File: src/rtl/dag_unit.sv
// Data address generator: eight I/M/L/B register sets, post/pre-modify addressing
// with circular-buffer wrap, ureg read/write port with same-cycle bypass.
module dag_unit (
    input  logic        clk,
    input  logic        rst,
    input  logic        ps_dg_en,
    input  logic        ps_dg_dgsclt,
    input  logic        ps_dg_mdfy,
    input  logic [2:0]  ps_dg_iadd,
    input  logic [2:0]  ps_dg_madd,
    input  logic        ps_dg_wrt_en,
    input  logic [4:0]  ps_dg_wrt_add,
    input  logic [4:0]  ps_dg_rd_add,
    input  logic [15:0] bc_dt,
    output logic [15:0] dg_ps_add,
    output logic [15:0] dg_dm_add,
    output logic [15:0] dg_bc_dt
);

    logic [15:0] r_i [8];
    logic [15:0] r_m [8];
    logic [15:0] r_l [8];
    logic [15:0] r_b [8];

    logic [15:0] w_i;
    logic [15:0] w_m;
    logic [15:0] w_sum;
    logic [15:0] w_next;
    logic [15:0] w_addr;
    logic [15:0] w_rd;
    logic        w_byp;

    // Circular-buffer step; the 17-bit compare keeps B+L from overflowing near 0xFFFF.
    function automatic logic [15:0] f_circ_next(input logic [15:0] a_i,
                                                input logic [15:0] a_m,
                                                input logic [15:0] a_l,
                                                input logic [15:0] a_b);
        logic [15:0] s;
        logic [16:0] top;
        s   = a_i + a_m;
        top = {1'b0, a_b} + {1'b0, a_l};
        if (a_l == 16'd0)
            return s;
        else if ({1'b0, s} >= top)
            return s - a_l;
        else if (s < a_b)
            return s + a_l;
        else
            return s;
    endfunction

    assign w_i    = r_i[ps_dg_iadd];
    assign w_m    = r_m[ps_dg_madd];
    assign w_sum  = w_i + w_m;
    assign w_next = f_circ_next(w_i, w_m, r_l[ps_dg_iadd], r_b[ps_dg_iadd]);
    assign w_addr = ps_dg_mdfy ? w_sum : w_i;

    assign dg_dm_add = (ps_dg_en && !ps_dg_dgsclt) ? w_addr : 16'd0;
    assign dg_ps_add = (ps_dg_en &&  ps_dg_dgsclt) ? w_addr : 16'd0;

    always_comb begin
        w_rd = 16'd0;
        case (ps_dg_rd_add[4:3])
            2'b00:   w_rd = r_i[ps_dg_rd_add[2:0]];
            2'b01:   w_rd = r_m[ps_dg_rd_add[2:0]];
            2'b10:   w_rd = r_l[ps_dg_rd_add[2:0]];
            default: w_rd = r_b[ps_dg_rd_add[2:0]];
        endcase
    end

    // A B[n] write also loads I[n], so it must bypass to an I[n] read as well.
    assign w_byp = ps_dg_wrt_en &&
                   ((ps_dg_wrt_add == ps_dg_rd_add) ||
                    (ps_dg_wrt_add[4:3] == 2'b11 && ps_dg_rd_add[4:3] == 2'b00 &&
                     ps_dg_wrt_add[2:0] == ps_dg_rd_add[2:0]));

    assign dg_bc_dt = w_byp ? bc_dt : w_rd;

    always_ff @(posedge clk) begin
        if (rst) begin
            for (int k = 0; k < 8; k++) begin
                r_i[k] <= 16'd0;
                r_m[k] <= 16'd0;
                r_l[k] <= 16'd0;
                r_b[k] <= 16'd0;
            end
        end else begin
            if (ps_dg_en && !ps_dg_mdfy)
                r_i[ps_dg_iadd] <= w_next;
            // Ureg write is issued last so it overrides a colliding post-modify.
            if (ps_dg_wrt_en) begin
                case (ps_dg_wrt_add[4:3])
                    2'b00: r_i[ps_dg_wrt_add[2:0]] <= bc_dt;
                    2'b01: r_m[ps_dg_wrt_add[2:0]] <= bc_dt;
                    2'b10: r_l[ps_dg_wrt_add[2:0]] <= bc_dt;
                    default: begin
                        r_b[ps_dg_wrt_add[2:0]] <= bc_dt;
                        r_i[ps_dg_wrt_add[2:0]] <= bc_dt;
                    end
                endcase
            end
        end
    end

endmodule

File: config.mk
export PLATFORM = asap7
export DESIGN_NAME = dag_unit
export DESIGN_NICKNAME = d
export VERILOG_FILES = /design/src/rtl/dag_unit.sv
export SDC_FILE = /design/constraint.sdc
export NUM_CORES = 1
export LEC_CHECK = 0
export BUFFER_PORTS_ARGS = -buffer_cell BUFx4_ASAP7_75t_R
export CORE_ASPECT_RATIO = 1.5
export CORE_MARGIN = 1
export CORE_UTILIZATION = 55
export CORNER = BC
export DETAILED_ROUTE_END_ITERATION = 8
export PLACE_DENSITY = 0.8
export REMOVE_ABC_BUFFERS = 1
export SLEW_MARGIN = 30
export SYNTH_ARGS = -nofsm -noshare
export SYNTH_HDL_FRONTEND = slang
export SYNTH_SLANG_ARGS = --single-unit
File: constraint.sdc
# times in ps, capacitances in fF
create_clock -name clk -period 1860 [get_ports clk]
set_input_delay 372 -clock clk [delete_from_list [all_inputs] [get_ports clk]]
set_output_delay 372 -clock clk [all_outputs]
set_load 2 [all_outputs]
==> impl_metrics.toml <==
[status]
status = "completed"

[cells_and_area]
n_fill_cell = 5205
stdcell_count = 4681
area_growth_pct = 0.429
drive_above_1_share = 0.344
final_nets = 4357
antenna_cells = 0
finalCoreUtilization = 0.556
seqCellArea_um2 = 149
multi_input_area_um2 = 348

[global_routing]
gr-total-overflow = 0
grt_usage = 0.171
grt_pass1_vias = 38300
grt_max_degree = 115
grt_pass1_wl_um = 23600

[placed_design]
hpwl_um = 11600
placed_cells = 4636
portBuffers = 85
gp_congestion = 0.703

[synth]
synth_ff_type = "DFFHQNx1"
yosysMostFrequentCell = "DFFHQNx1"
synth_top_area_share = 0.271
ys_types = 53
synth_commonest_cells = "512 x DFFHQNx1, 483 x NAND2x1, 442 x INVx1"
synth.cell_area_um2 = 550
synth.area.top_cells = "DFFHQNx1 27%, OA211x2 9.0%, OA21x2 8.1%, NAND2x1 7.7%, OAI21x1 7.2%"
postSynthAreaPerCell_um2 = 0.120
ys_ff_latch = 512
synth_area_leader_cell = "DFFHQNx1"
synthArstFlopShare = 0
ys_warn_count = 1
seq_area_frac_synth = 0.271
postSynthCellCount = 4597

[drt]
drc_errors = 0
wl_m2_um = 4560
wl_per_cell_um = 3.62
m3WireLength_um = 8480
drt_iter0_drc = 1373
vias = 45500
vias_per_cell = 9.73
postRouteWirelength_um = 16900
drt_first_pass_iters = 6
antenna_left = 0
m4_length_um = 2760

[clock_tree]
h-tree-depth = 1
clockRootBuffer = "BUFx8"
clk_latency_ps = 80
cts.sinks = 512
cts_max_path_buffers = 3
cts_tree = "done"
holdBufCountCts = 0
cts_setup_buffers = 0
cts_resized = 0
path_clk_slew_ps = 17
numCtsBuffers = 24

[die]
initial_utilization = 0.553
dieArea_um2 = 1130
die_y_um = 40.7
rows = 143
pin_count = 86
core-area_um2 = 995
die_w_um = 27.8

[worst_setup_path]
path_max_fanout = 55
critPathKind = "in2out"
crit_path_start_kind = "input port"
cp-end-kind = "primary output"
critical_path_buf_inv_count = 4
crit_chain = "BUFx4, INVx1, BUFx3, AO32x1, AO221x1, OA211x2, AO21x1, OR4x2, AND3x1, OR2x2, AO32x1, XOR2x2, AO21x1, NOR2x1, BUFx4"
crit_arrival_ps = 983
crit_family = "buffers and inverters"
cpMaxStageDelayCell = "INVx1"
slowest_delay_ps = 97
required_ps = 1488

[pwr]
power_density_nw_per_um2 = 2150
peakVddDrop_v = 0.00164
sw_frac_of_total = 0.350
switchingPower_mw = 0.415
power.total_mw = 1.19
seqPwrFrac = 0.372
clkPwrFrac = 0.254
power_frac_comb = 0.374
leakage_nw = 379
p_int_mw = 0.771

[timing]
drv_slew = 0
max_freq_mhz = 738
tns_ps = 0
period_needed_ps = 1355
final-setup-viol-count = 0
hold_viol_final = 0
slew_headroom = 0.189
fin_skew_ps = 12.6
tightest_slew_ps = 259
rsz0062_at_grt = "no"
min_period_over_period = 0.728

[min_path]
hp-class = "reg2reg"

[run]
max-cap-violations = 0
sequential cells by signal, summed over array words and instances (netlist names):
signal / flops
r_b: 128
r_i: 128
r_l: 128
r_m: 128
power by group through the flow:
stage               combinational (mW)  sequential, mW  clock (mW)
floorplan                        0.321           0.455           0
global placement                 0.426           0.456           0
detailed placement               0.428           0.456           0
CTS                              0.430           0.442       0.297
global route                     0.448           0.442       0.307
finish                           0.443           0.441       0.301
cells by family after synthesis:
kind of cell	count (synthesis)	share of synthesized area
adders and majority gates	64	0.0164
AOI/OAI and AO/OA	1792	0.381
buffers and inverters	885	0.0957
and+or+nand+nor	1233	0.203
xor gates and xnor gates	111	0.0324
DFF	512	0.271
worst paths after layout:
| kind | slack (ps) | start | to | depth (start not counted) |
|---|---|---|---|---|
| worst max register to register | 1183 | r_i[6][0] | r_i[0][14] | 22 |
| worst max-delay path | 505 | ps_dg_iadd[0] | dg_dm_add[15] | 15 |
| worst min-delay path | 36 | r_i[3][14] | r_i[3][14] | 1 |
| worst min register to register | 36 | r_i[3][14] | r_i[3][14] | 1 |
routing by layer:
metal  vias to the layer above  global-route usage  share of wire
M7                           -             0.00413         0.0028
M5                          24              0.0678          0.063
M1                       15800                   -              -
M6                          10           0.0000553         0.0015
M4                         613              0.0544           0.16
M2                       24500               0.338           0.27
M3                        4588               0.368           0.50
cells in the final DEF (no fill, tap or decap), types with 22 or more instances in the layout:
cell	n
DFFHQNx1	512
NAND2x1	483
INVx1	440
OA21x2	436
OA211x2	424
OAI21x1	339
OR3x1	323
AO21x1	222
AND2x2	129
AO221x1	86
XNOR2x2	84
BUFx4	83
NOR2x1	70
AND3x1	69
MAJx2	55
OR2x2	49
AO32x1	43
AO22x1	36
AOI22x1	31
AND4x1	31
BUFx16f	29
AO33x2	28
OR4x1	27
BUFx3	27
OA22x2	26
XOR2x2	25
NOR3x1	24
OAI22x1	22
area by class of cell:
cell class              instances  area share
clock inverters                 3     0.00108
clock buffers                  36      0.0178
inverters                     445      0.0353
well taps                     358      0.0189
repair buffers                127      0.0265
multi-input cells            3200       0.630
flip-flops and latches        512       0.270
stage by stage:
step	cell area, um^2	hold slack, ps	setup WS, ps
2_1_floorplan	517	34.3	694
3_3_place_gp	540	34.9	586
3_5_place_dp	541	35.3	578
4_1_cts	551	35.5	573
5_1_grt	553	36.1	523
6_report	553	35.8	505
worst reg2reg max path, delay by kind of cell, from the launching register on:
family                     cells  stage delay, ps
adders and majority gates      6             256
DFF                            1              50
buffers and inverters          3              58
xor gates and xnor gates       2              54
and+or+nand+nor                3              51
AOI/OAI and AO/OA              8             192
Power figures use the tool's default switching activity.
